## src/rtl/seg_pkg.sv

```systemverilog
// rtl/seg_pkg.sv - shared states, display constants and leading-blank helper for the seven-segment scheduler
package seg_pkg;

    typedef enum logic [1:0] {
        ST_SCORE   = 2'd0,
        ST_HIGH    = 2'd1,
        ST_MSG_ON  = 2'd2,
        ST_MSG_OFF = 2'd3
    } seg_state_t;

    localparam logic [3:0]  NIB_DASH   = 4'hA;
    localparam logic [3:0]  NIB_BLANK  = 4'hB;
    localparam logic [3:0]  NIB_LOW    = 4'hC;
    localparam logic [15:0] WORD_BLANK = {4{NIB_BLANK}};
    localparam logic [15:0] WORD_DASH  = {4{NIB_DASH}};

    // Blank zero nibbles from the top down; the units nibble always stays visible.
    function automatic logic [15:0] lead_blank(input logic [15:0] w);
        logic [15:0] r;
        logic        lead;
        r    = w;
        lead = 1'b1;
        for (int i = 3; i >= 1; i--) begin
            if (lead && (w[i*4 +: 4] == 4'h0)) begin
                r[i*4 +: 4] = NIB_BLANK;
            end else begin
                lead = 1'b0;
            end
        end
        return r;
    endfunction

endpackage

```

## src/rtl/seg_tick_gen.sv

```systemverilog
// rtl/seg_tick_gen.sv - slow-tick prescaler, restartable from the scheduler on every view change
module seg_tick_gen #(
    parameter int TICK_DIV = 25_000_000
) (
    input  logic clk,
    input  logic clr,
    input  logic sync_clr,
    output logic tick
);

    localparam int            CW       = $clog2(TICK_DIV);
    localparam logic [CW-1:0] CNT_LAST = CW'(TICK_DIV - 1);

    logic [CW-1:0] r_cnt;

    always_ff @(posedge clk or posedge clr) begin
        if (clr) begin
            r_cnt <= '0;
        end else if (sync_clr || (r_cnt == CNT_LAST)) begin
            r_cnt <= '0;
        end else begin
            r_cnt <= r_cnt + CW'(1);
        end
    end

    assign tick = (r_cnt == CNT_LAST);

endmodule

```

## src/rtl/seg_display_scheduler.sv

```systemverilog
// rtl/seg_display_scheduler.sv - score/high rotation and blinking messages for the 4-digit display; SEG_LEAD_BLANK_EN blanks leading zeros
module seg_display_scheduler
    import seg_pkg::*;
#(
    parameter int TICK_DIV  = 25_000_000,
    parameter int ROT_TICKS = 8,
    parameter int BLINKS    = 3
) (
    input  logic        clk,
    input  logic        clr,
    input  logic [15:0] score_bcd,
    input  logic [15:0] high_bcd,
    input  logic        rot_en,
    input  logic        msg_req,
    input  logic [15:0] msg_code,
    output logic        msg_ack,
    output logic        msg_done,
    output logic        busy,
    output logic [15:0] x
);

    localparam int            PW      = $clog2(ROT_TICKS + 1);
    localparam int            BW      = $clog2(BLINKS + 1);
    localparam logic [PW-1:0] PH_LAST = PW'(ROT_TICKS - 1);
    localparam logic [PW-1:0] PH_MAX  = PW'(ROT_TICKS);
    localparam logic [BW-1:0] BL_LAST = BW'(BLINKS);

    seg_state_t    r_state;
    seg_state_t    w_next;
    logic [PW-1:0] r_phase;
    logic [BW-1:0] r_blink;
    logic [15:0]   r_code;
    logic [15:0]   r_x;
    logic          r_ack;
    logic          r_done;

    logic          w_tick;
    logic          w_sync_clr;
    logic          w_ack;
    logic          w_done;
    logic          w_rot_due;
    logic [BW-1:0] w_blink_inc;
    logic [15:0]   w_live;
    logic [15:0]   w_view;

    seg_tick_gen #(
        .TICK_DIV (TICK_DIV)
    ) u_tick (
        .clk      (clk),
        .clr      (clr),
        .sync_clr (w_sync_clr),
        .tick     (w_tick)
    );

    // Phase saturates, so a rotation held off by rot_en fires on the next tick once enabled.
    assign w_rot_due   = w_tick && (r_phase >= PH_LAST);
    assign w_blink_inc = r_blink + BW'(1);
    assign w_sync_clr  = (w_next != r_state);

    always_comb begin
        w_next = r_state;
        w_ack  = 1'b0;
        w_done = 1'b0;
        case (r_state)
            ST_SCORE: begin
                if (msg_req) begin
                    w_ack  = 1'b1;
                    w_next = ST_MSG_ON;
                end else if (rot_en && w_rot_due) begin
                    w_next = ST_HIGH;
                end
            end
            ST_HIGH: begin
                if (msg_req) begin
                    w_ack  = 1'b1;
                    w_next = ST_MSG_ON;
                end else if (!rot_en || w_rot_due) begin
                    w_next = ST_SCORE;
                end
            end
            ST_MSG_ON: begin
                if (w_tick) begin
                    if (w_blink_inc == BL_LAST) begin
                        w_done = 1'b1;
                        w_next = ST_SCORE;
                    end else begin
                        w_next = ST_MSG_OFF;
                    end
                end
            end
            ST_MSG_OFF: begin
                if (w_tick) begin
                    w_next = ST_MSG_ON;
                end
            end
            default: w_next = ST_SCORE;
        endcase
    end

    always_comb begin
        w_live = (r_state == ST_HIGH) ? high_bcd : score_bcd;
`ifdef SEG_LEAD_BLANK_EN
        w_live = lead_blank(w_live);
`endif
        case (r_state)
            ST_MSG_ON:  w_view = r_code;
            ST_MSG_OFF: w_view = WORD_BLANK;
            default:    w_view = w_live;
        endcase
    end

    always_ff @(posedge clk or posedge clr) begin
        if (clr) begin
            r_state <= ST_SCORE;
            r_phase <= '0;
            r_blink <= '0;
            r_code  <= '0;
            r_x     <= WORD_DASH;
            r_ack   <= 1'b0;
            r_done  <= 1'b0;
        end else begin
            r_state <= w_next;
            r_x     <= w_view;
            r_ack   <= w_ack;
            r_done  <= w_done;
            if (w_ack) begin
                r_code  <= msg_code;
                r_blink <= '0;
            end else if ((r_state == ST_MSG_ON) && w_tick) begin
                r_blink <= w_blink_inc;
            end
            if (w_sync_clr) begin
                r_phase <= '0;
            end else if (w_tick && (r_phase != PH_MAX)) begin
                r_phase <= r_phase + PW'(1);
            end
        end
    end

    assign msg_ack  = r_ack;
    assign msg_done = r_done;
    assign busy     = (r_state == ST_MSG_ON) || (r_state == ST_MSG_OFF);
    assign x        = r_x;

endmodule

```

## config.mk

```make
export PLATFORM = asap7
export DESIGN_NAME = seg_display_scheduler
export DESIGN_NICKNAME = d
export VERILOG_FILES = /design/src/rtl/seg_pkg.sv /design/src/rtl/seg_tick_gen.sv /design/src/rtl/seg_display_scheduler.sv
export SDC_FILE = /design/constraint.sdc
export NUM_CORES = 1
export LEC_CHECK = 0
export BUFFER_PORTS_ARGS = -buffer_cell BUFx2_ASAP7_75t_R
export CAP_MARGIN = 20
export CORE_ASPECT_RATIO = 1.2
export CORE_MARGIN = 2
export CORE_UTILIZATION = 50
export CORNER = TC
export CTS_BUF_LIST = BUFx4_ASAP7_75t_R
export DETAILED_ROUTE_END_ITERATION = 12
export GPL_ROUTABILITY_DRIVEN = 0
export GPL_TIMING_DRIVEN = 0
export PLACE_DENSITY = 0.75
export SYNTH_ARGS = -nofsm -noshare
export SYNTH_HDL_FRONTEND = slang
export SYNTH_HIERARCHICAL = 1
export SYNTH_MINIMUM_KEEP_SIZE = 0
export SYNTH_SLANG_ARGS = --single-unit
```

## constraint.sdc

```tcl
# times in ps, capacitances in fF
create_clock -name clk -period 470 [get_ports clk]
set_input_delay 47 -clock clk [delete_from_list [all_inputs] [get_ports clk]]
set_output_delay 47 -clock clk [all_outputs]
set_load 3 [all_outputs]
```

==> metrics.txt, run 1 <==
# TYPE chip_impl_metric gauge
chip_impl_metric{name="tightest_slew",unit="ps"} 215
chip_impl_metric{name="power.density",unit="nW/um^2"} 6050
chip_impl_metric{name="grt_max_degree",unit=""} 26
chip_impl_metric{name="htree_num_levels",unit=""} 3
chip_impl_metric{name="fp-row-count",unit=""} 39
chip_impl_metric{name="multiInputGateArea",unit="um^2"} 20.5
chip_impl_metric{name="synthDistinctLibCells",unit=""} 36
chip_impl_metric{name="yosysTopAreaCellShare",unit="%"} 52.3
chip_impl_metric{name="total_power",unit="mW"} 0.372
chip_impl_metric{name="postSynth.asyncResetShare",unit="%"} 100
chip_impl_metric{name="globalRoute.totalOverflow",unit=""} 0
chip_impl_metric{name="clkPwrFrac",unit="%"} 27.3
chip_impl_metric{name="grt_pass1_vias",unit=""} 3155
chip_impl_metric{name="grt_use_m2",unit="%"} 13.4
chip_impl_metric{name="viasPerCell",unit=""} 6.19
chip_impl_metric{name="critPathArrivalTime",unit="ps"} 516
chip_impl_info{name="synth_commonest_cells",value="67 x DFFASRHQNx1, 39 x NAND2x1, 33 x INVx1"} 1
chip_impl_metric{name="routed-via-count",unit=""} 3464
chip_impl_metric{name="fp.dieArea",unit="um^2"} 192
chip_impl_metric{name="routed_wirelength",unit="um"} 1010
chip_impl_info{name="worst-setup-path-type",value="flip-flop to flip-flop"} 1
chip_impl_metric{name="ys_seq_area_share",unit="%"} 52.3
chip_impl_metric{name="cts_sinks",unit=""} 67
chip_impl_metric{name="route.detailed.wl_per_inst",unit="um"} 1.80
chip_impl_metric{name="grt_pass1_wl",unit="um"} 1560
chip_impl_info{name="setup.worst_path.end_class",value="flip-flop"} 1
chip_impl_metric{name="final_period_demand_of_the_worst_path",unit="ps"} 457
chip_impl_metric{name="clock_tree.buffer_depth",unit=""} 2
chip_impl_info{name="result_of_the_run",value="complete, no violations"} 1
chip_impl_metric{name="boundaryPins",unit=""} 71
chip_impl_metric{name="place_ws",unit="ps"} -19.0
chip_impl_metric{name="ant_nets",unit=""} 0
chip_impl_metric{name="syn-cell-area",unit="um^2"} 48.6
chip_impl_metric{name="number_of_iterations_in_the_first_detailed_routing_pass",unit=""} 3
chip_impl_metric{name="max_freq",unit="MHz"} 2190
chip_impl_metric{name="chipHeight",unit="um"} 14.8
chip_impl_metric{name="globalRoutem3Util",unit="%"} 12.9
chip_impl_metric{name="cp.required",unit="ps"} 529
chip_impl_metric{name="grt_use_m4",unit="%"} 1.51
chip_impl_metric{name="dp_hpwl",unit="um"} 796
chip_impl_metric{name="layout-drive-gt1-share",unit="%"} 36.1
chip_impl_metric{name="syn-mean-instance-area",unit="um^2"} 0.152
chip_impl_metric{name="final_ws_setup",unit="ps"} 13.1
chip_impl_info{name="dominantRegCellSynth",value="DFFASRHQNx1"} 1
chip_impl_info{name="setup.worst_path.start_class",value="flip-flop"} 1
chip_impl_metric{name="yosys_warnings",unit=""} 33
chip_impl_metric{name="cellInternalPower",unit="mW"} 0.256
chip_impl_metric{name="share_comb_of_total_power",unit="%"} 25.7
chip_impl_metric{name="slew_headroom",unit="%"} 32.9
chip_impl_metric{name="placed_cell_count",unit=""} 533
chip_impl_metric{name="track_usage",unit="%"} 6.40
chip_impl_metric{name="register_area",unit="um^2"} 25.4
chip_impl_info{name="tritoncts",value="done"} 1
chip_impl_metric{name="report.final.setup_viol",unit=""} 0
chip_impl_info{name="synth_area_leaders",value="DFFASRHQNx1 52%, NAND2x1 7.0%, OA21x2 4.0%, AO21x1 3.8%, NOR2x1 3.8%"} 1
chip_impl_metric{name="p_sw",unit="mW"} 0.116
chip_impl_metric{name="clk_pin_slew",unit="ps"} 21
chip_impl_metric{name="power.leakage",unit="nW"} 43.6
chip_impl_metric{name="timing.critical_path.fanout_max",unit=""} 10
chip_impl_metric{name="clock_skew",unit="ps"} 4.72
chip_impl_info{name="grt.busiest_layer",value="M2"} 1
chip_impl_metric{name="detail_route.iter0.violations",unit=""} 88
chip_impl_metric{name="final-instance-count-excl-fill",unit=""} 560
chip_impl_metric{name="tritoncts.num_buffers",unit=""} 9
chip_impl_metric{name="filler_cell_count",unit=""} 503
chip_impl_metric{name="final_max_slew_violation_count",unit=""} 0
chip_impl_metric{name="clock_latency",unit="ps"} 63
chip_impl_metric{name="die_w",unit="um"} 13.0
chip_impl_metric{name="vdd_drop_max",unit="mV"} 2.60
chip_impl_info{name="cell_type_with_the_highest_aggregate_area_in_the_netlist",value="DFFASRHQNx1"} 1
chip_impl_metric{name="yosys_register_bits",unit=""} 67
chip_impl_metric{name="place.port_buffers",unit=""} 70
chip_impl_metric{name="synth_cells",unit=""} 319
chip_impl_info{name="min-delay-path-class",value="input pin to flip-flop"} 1
chip_impl_metric{name="post-route-drc-count",unit=""} 0
chip_impl_metric{name="antennaDiodeCount",unit=""} 0
chip_impl_metric{name="hold_viol",unit=""} 0
chip_impl_metric{name="power.sequential.fraction",unit="%"} 47.1
chip_impl_metric{name="timing.final.crit_share",unit="%"} 97.2
chip_impl_metric{name="swShare",unit="%"} 31.3
chip_impl_metric{name="drv_cap",unit=""} 0
chip_impl_metric{name="areaGrowthSynthToFinish",unit="%"} 26.6
chip_impl_info{name="count_leader_synth",value="DFFASRHQNx1"} 1
chip_impl_info{name="clock_tree.root_cell",value="BUFx4"} 1
chip_impl_metric{name="start_util",unit="%"} 51.8
chip_impl_metric{name="core-area",unit="um^2"} 93.8
chip_impl_metric{name="layout.nets",unit=""} 530
chip_impl_info{name="grt_setup_unrepaired",value="no"} 1
layout make-up:
| type | instances | share of cell area [%] |
|---|---|---|
| repair buffers | 83 | 10.5 |
| multi-input cells | 203 | 33.3 |
| plain buffers | 14 | 1.90 |
| inverters | 33 | 2.37 |
| clock buffers | 11 | 1.82 |
| well taps | 78 | 3.70 |
| clock inverters | 4 | 0.403 |
| tie cells | 67 | 4.76 |
| flip-flops and latches | 67 | 41.3 |
power by group through the flow:
stage	clock network, mW	registers, mW	logic, mW
after floorplan	0	0.179	0.0658
after global placement	0	0.181	0.0832
after detailed placement	0	0.181	0.0853
after CTS	0.103	0.175	0.0954
after global routing	0.109	0.176	0.101
final	0.101	0.175	0.0956
metrics by stage:
stage / hold WS, ps / util, % / setup TNS [ps] / instance area (um^2)
floorplan: 51.4 / - / 0 / 51.4
global placement: 64.0 / 62.7 / -22.0 / 58.8
detailed placement: 65.2 / 63.0 / -23.1 / 59.1
CTS: 0.871 / 65.1 / 0 / 61.0
global route: 0.989 / 65.6 / 0 / 61.5
finish: 4.69 / 65.6 / 0 / 61.5
state kept, by name, indices dropped and copies added (netlist names):
signal / count
u_tick/r_cnt: 25
r_code: 16
x: 16
r_phase: 4
r_blink: 2
r_state: 2
msg_ack: 1
msg_done: 1
worst max-delay path, stage by stage, from the launching register on:
cell and delay [ps]:
DFFASRHQNx1 65, OR5x2 61, OR2x2 31, NOR2x1 17, AND2x2 34, NAND2x1 21, OR4x1 50, NAND2x1 17
AOI221x1 26, INVx1 26, AOI21x1 21, BUFx2 36, OA211x2 45
worst paths after layout:
check	end	slack [ps]	startpoint	cells after the start
worst min-delay path	x[2]$_DFF_PP0_	5	high_bcd[2]	2
min in group asynchronous	r_code[1]$_DFFE_PP0P_	17	clr	3
worst min register to register	r_blink[1]$_DFFE_PP0P_	66	r_blink[1]$_DFFE_PP0P_	1
worst max-delay path	u_tick/r_cnt[22]$_DFF_PP0_	13	u_tick/r_cnt[4]$_DFF_PP0_	12
max in group asynchronous	x[9]$_DFF_PP1_	362	clr	4
worst max register to register	u_tick/r_cnt[22]$_DFF_PP0_	13	u_tick/r_cnt[4]$_DFF_PP0_	12
placed cells by master (no fill, tap or decap), types with 11 or more instances in the layout:
cell	count
INVx1	32
AND3x1	19
BUFx2	82
OA22x2	11
TIEHIx1	67
AO21x1	21
NAND2x1	39
BUFx3	12
OA21x2	19
DFFASRHQNx1	67
BUFx4	11
NOR2x1	21
what timing repair did:
action                                 in CTS  in global routing
endpoints found under the hold margin       0                  3
setup buffers                               6                  4
resized for setup                           0                  0
pin swaps                                   1                  0
hold buffers                                0                  2
setup endpoints to repair                   9                  1
cells by family after synthesis:
family | count (synthesis) | share of synthesized area [%]
buffers and inverters | 47 | 5.37
flip-flops | 67 | 52.3
other | 2 | 0.180
AND/OR/NAND/NOR | 123 | 23.2
AO/OA/AOI/OAI | 74 | 17.0
XOR/XNOR | 6 | 1.98
metal layers:
layer,wire length (um),share of wire (%),up-vias
M1,-,-,1323
M7,0,0,-
M4,89,8.8,57
M2,350,35,1859
M3,492,49,223
M6,0,0,0
M5,73,7.3,2
Note: power is estimated with default switching activity, not from simulation.
==> inputs of run 2 (changes only) <==
--- a/config.mk
+++ b/config.mk
@@ -5,6 +5,7 @@
 export SDC_FILE = /design/constraint.sdc
 export NUM_CORES = 1
 export LEC_CHECK = 0
+export ABC_AREA = 1
 export BUFFER_PORTS_ARGS = -buffer_cell BUFx2_ASAP7_75t_R
 export CAP_MARGIN = 20
 export CORE_ASPECT_RATIO = 1.2
@@ -15,7 +16,7 @@
 export DETAILED_ROUTE_END_ITERATION = 12
 export GPL_ROUTABILITY_DRIVEN = 0
 export GPL_TIMING_DRIVEN = 0
-export PLACE_DENSITY = 0.75
+export PLACE_DENSITY = 0.74
 export SYNTH_ARGS = -nofsm -noshare
 export SYNTH_HDL_FRONTEND = slang
 export SYNTH_HIERARCHICAL = 1
==> run 2 against run 1 <==
Net effect: worst setup slack better by 3.1 ps; fmax up 0.67%; largest power group is now clock; core utilization fell by 1.8 points; register-to-register slack improved by 3 ps; power fell by 41%; via count is 12% higher; synthesized cell count is 29% higher; sequential power fell by 45%.
==> metrics.txt, run 2 <==
# TYPE chip_impl_metric gauge
chip_impl_info{name="result_of_the_run",value="complete, no violations"} 1
chip_impl_metric{name="cellInternalPower",unit="mW"} 0.146
chip_impl_info{name="setup.worst_path.end_class",value="flip-flop"} 1
chip_impl_metric{name="clkPwrFrac",unit="%"} 47.8
chip_impl_metric{name="hold_viol",unit=""} 0
chip_impl_metric{name="layout-drive-gt1-share",unit="%"} 28.9
chip_impl_metric{name="wl_m4",unit="um"} 102
chip_impl_info{name="count_leader_synth",value="DFFASRHQNx1"} 1
chip_impl_metric{name="fp-row-count",unit=""} 42
chip_impl_metric{name="yosys_register_bits",unit=""} 67
chip_impl_info{name="largest_family_of_logic_cells_by_synthesized_area",value="simple AND/OR/NAND/NOR gates"} 1
chip_impl_metric{name="syn-mean-instance-area",unit="um^2"} 0.138
chip_impl_metric{name="chipHeight",unit="um"} 15.7
chip_impl_metric{name="tightest_slew",unit="ps"} 217
chip_impl_metric{name="final_max_slew_violation_count",unit=""} 0
chip_impl_metric{name="route.detailed.wl_per_inst",unit="um"} 1.72
chip_impl_metric{name="grt_max_degree",unit=""} 26
chip_impl_metric{name="cts_sinks",unit=""} 67
chip_impl_info{name="min-delay-path-class",value="input pin to flip-flop"} 1
chip_impl_metric{name="drv_cap",unit=""} 0
chip_impl_metric{name="tritoncts.num_buffers",unit=""} 9
chip_impl_metric{name="grt_use_m2",unit="%"} 11.3
chip_impl_metric{name="yosysTopAreaCellShare",unit="%"} 44.7
chip_impl_metric{name="globalRoutem3Util",unit="%"} 13.6
chip_impl_metric{name="synth_cells",unit=""} 411
chip_impl_metric{name="clock_tree.buffer_depth",unit=""} 2
chip_impl_metric{name="total_power",unit="mW"} 0.218
chip_impl_metric{name="postSynth.asyncResetShare",unit="%"} 100
chip_impl_metric{name="synth_compound_gate_area_share",unit="%"} 15.8
chip_impl_metric{name="track_usage",unit="%"} 6.53
chip_impl_metric{name="synth_adder_area_share",unit="%"} 0
chip_impl_metric{name="power.density",unit="nW/um^2"} 3120
chip_impl_metric{name="swShare",unit="%"} 33.0
chip_impl_metric{name="grt_use_m4",unit="%"} 3.40
chip_impl_metric{name="htree_num_levels",unit=""} 3
chip_impl_metric{name="timing.critical_path.fanout_max",unit=""} 10
chip_impl_metric{name="m3RoutedLength",unit="um"} 571
chip_impl_metric{name="antennaDiodeCount",unit=""} 0
chip_impl_metric{name="detail_route.iter0.violations",unit=""} 82
chip_impl_info{name="synth_area_leaders",value="DFFASRHQNx1 45%, NOR2x1 9.8%, NAND2x1 6.8%, INVx1 4.9%, AND3x1 3.8%"} 1
chip_impl_metric{name="vdd_drop_max",unit="mV"} 1.54
chip_impl_metric{name="placed_cell_count",unit=""} 630
chip_impl_metric{name="globalRoute.totalOverflow",unit=""} 0
chip_impl_metric{name="cp.required",unit="ps"} 515
chip_impl_metric{name="clock_latency",unit="ps"} 63
chip_impl_metric{name="place.port_buffers",unit=""} 69
chip_impl_metric{name="viasPerCell",unit=""} 5.90
chip_impl_info{name="setup.worst_path.start_class",value="flip-flop"} 1
chip_impl_metric{name="power.sequential.fraction",unit="%"} 44.3
chip_impl_metric{name="grt_pass1_vias",unit=""} 3817
chip_impl_metric{name="layout.nets",unit=""} 621
chip_impl_metric{name="routed-via-count",unit=""} 3885
chip_impl_metric{name="clk_pin_slew",unit="ps"} 23
chip_impl_metric{name="share_comb_of_total_power",unit="%"} 7.9
chip_impl_info{name="clock_tree.root_cell",value="BUFx4"} 1
chip_impl_metric{name="wl_m2",unit="um"} 375
chip_impl_metric{name="filler_cell_count",unit=""} 606
chip_impl_info{name="synth_commonest_cells",value="67 x DFFASRHQNx1, 64 x INVx1, 64 x NOR2x1"} 1
chip_impl_metric{name="report.final.setup_viol",unit=""} 0
chip_impl_metric{name="grt_pass1_wl",unit="um"} 1820
chip_impl_metric{name="ys_seq_area_share",unit="%"} 44.7
chip_impl_metric{name="fp.dieArea",unit="um^2"} 215
chip_impl_metric{name="synthSimpleGateAreaFrac",unit="%"} 26.4
chip_impl_info{name="grt.busiest_layer",value="M3"} 1
chip_impl_metric{name="clock_skew",unit="ps"} 4.31
chip_impl_metric{name="fin_area",unit="um^2"} 69.9
chip_impl_metric{name="max_freq",unit="MHz"} 2200
chip_impl_info{name="worst-setup-path-type",value="flip-flop to flip-flop"} 1
chip_impl_metric{name="die_w",unit="um"} 13.7
chip_impl_metric{name="p_sw",unit="mW"} 0.0719
chip_impl_metric{name="core-area",unit="um^2"} 110
chip_impl_metric{name="post-route-drc-count",unit=""} 0
chip_impl_metric{name="slew_headroom",unit="%"} 32.3
chip_impl_metric{name="largest_register_ffs",unit=""} 25
chip_impl_metric{name="start_util",unit="%"} 51.9
chip_impl_metric{name="routed_wirelength",unit="um"} 1130
chip_impl_info{name="cell_type_with_the_highest_aggregate_area_in_the_netlist",value="DFFASRHQNx1"} 1
chip_impl_metric{name="final_tns_setup",unit="ps"} 0
chip_impl_metric{name="yosys_warnings",unit=""} 33
chip_impl_metric{name="areaGrowthSynthToFinish",unit="%"} 23.0
chip_impl_metric{name="final_ws_setup",unit="ps"} 16.2
chip_impl_metric{name="number_of_iterations_in_the_first_detailed_routing_pass",unit=""} 3
chip_impl_info{name="final_common_cell",value="BUFx2"} 1
chip_impl_metric{name="yosys.area_share.xor_xnor",unit="%"} 4.80
chip_impl_metric{name="critPathArrivalTime",unit="ps"} 498
chip_impl_metric{name="dp_hpwl",unit="um"} 911
chip_impl_metric{name="syn-cell-area",unit="um^2"} 56.8
chip_impl_metric{name="postPlaceCellArea",unit="um^2"} 67.5
chip_impl_metric{name="power.leakage",unit="nW"} 56.6
chip_impl_metric{name="ant_nets",unit=""} 0
chip_impl_metric{name="place_ws",unit="ps"} -10.5
chip_impl_metric{name="boundaryPins",unit=""} 71
chip_impl_metric{name="final_period_demand_of_the_worst_path",unit="ps"} 454
chip_impl_metric{name="timing.hold.ws",unit="ps"} 4.78
chip_impl_metric{name="final-instance-count-excl-fill",unit=""} 658
chip_impl_metric{name="timing.final.crit_share",unit="%"} 96.6
chip_impl_metric{name="synthDistinctLibCells",unit=""} 30
chip_impl_info{name="largest_register",value="u_tick/r_cnt"} 1
chip_impl_info{name="dominantRegCellSynth",value="DFFASRHQNx1"} 1
chip_impl_info{name="final_cell_mix",value="81 x BUFx2, 67 x DFFASRHQNx1, 67 x TIEHIx1"} 1
chip_impl_metric{name="register_area",unit="um^2"} 25.4
chip_impl_info{name="tritoncts",value="done"} 1
chip_impl_metric{name="multiInputGateArea",unit="um^2"} 26.8
chip_impl_metric{name="fin_util",unit="%"} 63.8
[run 2: changes by cell type after synthesis, sizes merged, moves of 5 or more]
| cell | change |
|---|---|
| AND3 | +6 |
| AO221 | +13 |
| AOI21 | +11 |
| INV | +35 |
| NAND2 | +8 |
| NOR2 | +45 |
| OA21 | -6 |
| OA22 | -11 |
| OAI21 | +5 |
| OR2 | -8 |
| OR3 | -7 |
| OR4 | -9 |
| XNOR2 | +8 |
[run 2: timing repair]
item,in CTS,in global routing
cloned,0,0
setup buffers,2,5
gates resized for setup,0,0
hold buffers,1,4
pin swaps,0,0
setup endpoints to repair,20,24
endpoints found under the hold margin,2,4
[run 2: critical path, cell delays in order (launching register included)]
cell	delay [ps]
DFFASRHQNx1	70
NOR2x2	24
NAND2x2	26
NOR2x1	23
AND2x2	24
AND3x1	17
BUFx3	28
INVx2	21
AO21x1	26
OAI21x1	13
NAND2x1	15
OAI21x1	26
AO21x2	33
INVx1	13
OAI21x1	23
BUFx6f	32
AOI21x1	16
[run 2: cell type report]
| class | instances | share of cell area [%] |
|---|---|---|
| Buffer | 15 | 2.11 |
| Clock inverter | 6 | 0.584 |
| Clock buffer | 10 | 1.46 |
| Tap cell | 84 | 3.50 |
| Multi-Input combinational cell | 259 | 38.3 |
| Tie cell | 67 | 4.19 |
| Timing Repair Buffer | 82 | 9.05 |
| Sequential cell | 67 | 36.3 |
| Inverter | 68 | 4.50 |
[run 2: final timing paths]
| check | cells past startpoint | from | slack (ps) | end |
|---|---|---|---|---|
| worst max-delay path | 16 | u_tick/r_cnt[0]$_DFF_PP0_ | 16 | u_tick/r_cnt[24]$_DFF_PP0_ |
| worst min-delay path | 2 | score_bcd[8] | 5 | x[8]$_DFF_PP0_ |
| worst max register to register | 16 | u_tick/r_cnt[0]$_DFF_PP0_ | 16 | u_tick/r_cnt[24]$_DFF_PP0_ |
| worst min register to register | 2 | r_code[9]$_DFFE_PP0P_ | 70 | r_code[9]$_DFFE_PP0P_ |
| max in group asynchronous | 4 | clr | 365 | x[15]$_DFF_PP1_ |
| min in group asynchronous | 3 | clr | 17 | x[8]$_DFF_PP0_ |
[run 2: per-layer routing]
layer | vias up | part of all wire [%]
M1 | 1547 | -
M2 | 2105 | 33
M6 | 0 | 0
M3 | 173 | 50
M5 | 0 | 7.5
M4 | 60 | 9.0
M7 | - | 0
[run 2: logic make-up after synthesis]
family / Yosys count
AO/OA/AOI/OAI: 81
other: 2
flip-flops: 67
XOR/XNOR: 17
AND/OR/NAND/NOR: 161
buffers and inverters: 83
[run 2: power groups by stage]
stage / Sequential [mW] / Combinational (mW) / Clock [mW]
final: 0.0965 / 0.0173 / 0.104
after floorplan: 0.0997 / 0.00757 / 0
after global placement: 0.0997 / 0.0154 / 0
after CTS: 0.0965 / 0.0166 / 0.105
after detailed placement: 0.0997 / 0.0165 / 0
after global routing: 0.0965 / 0.0184 / 0.112
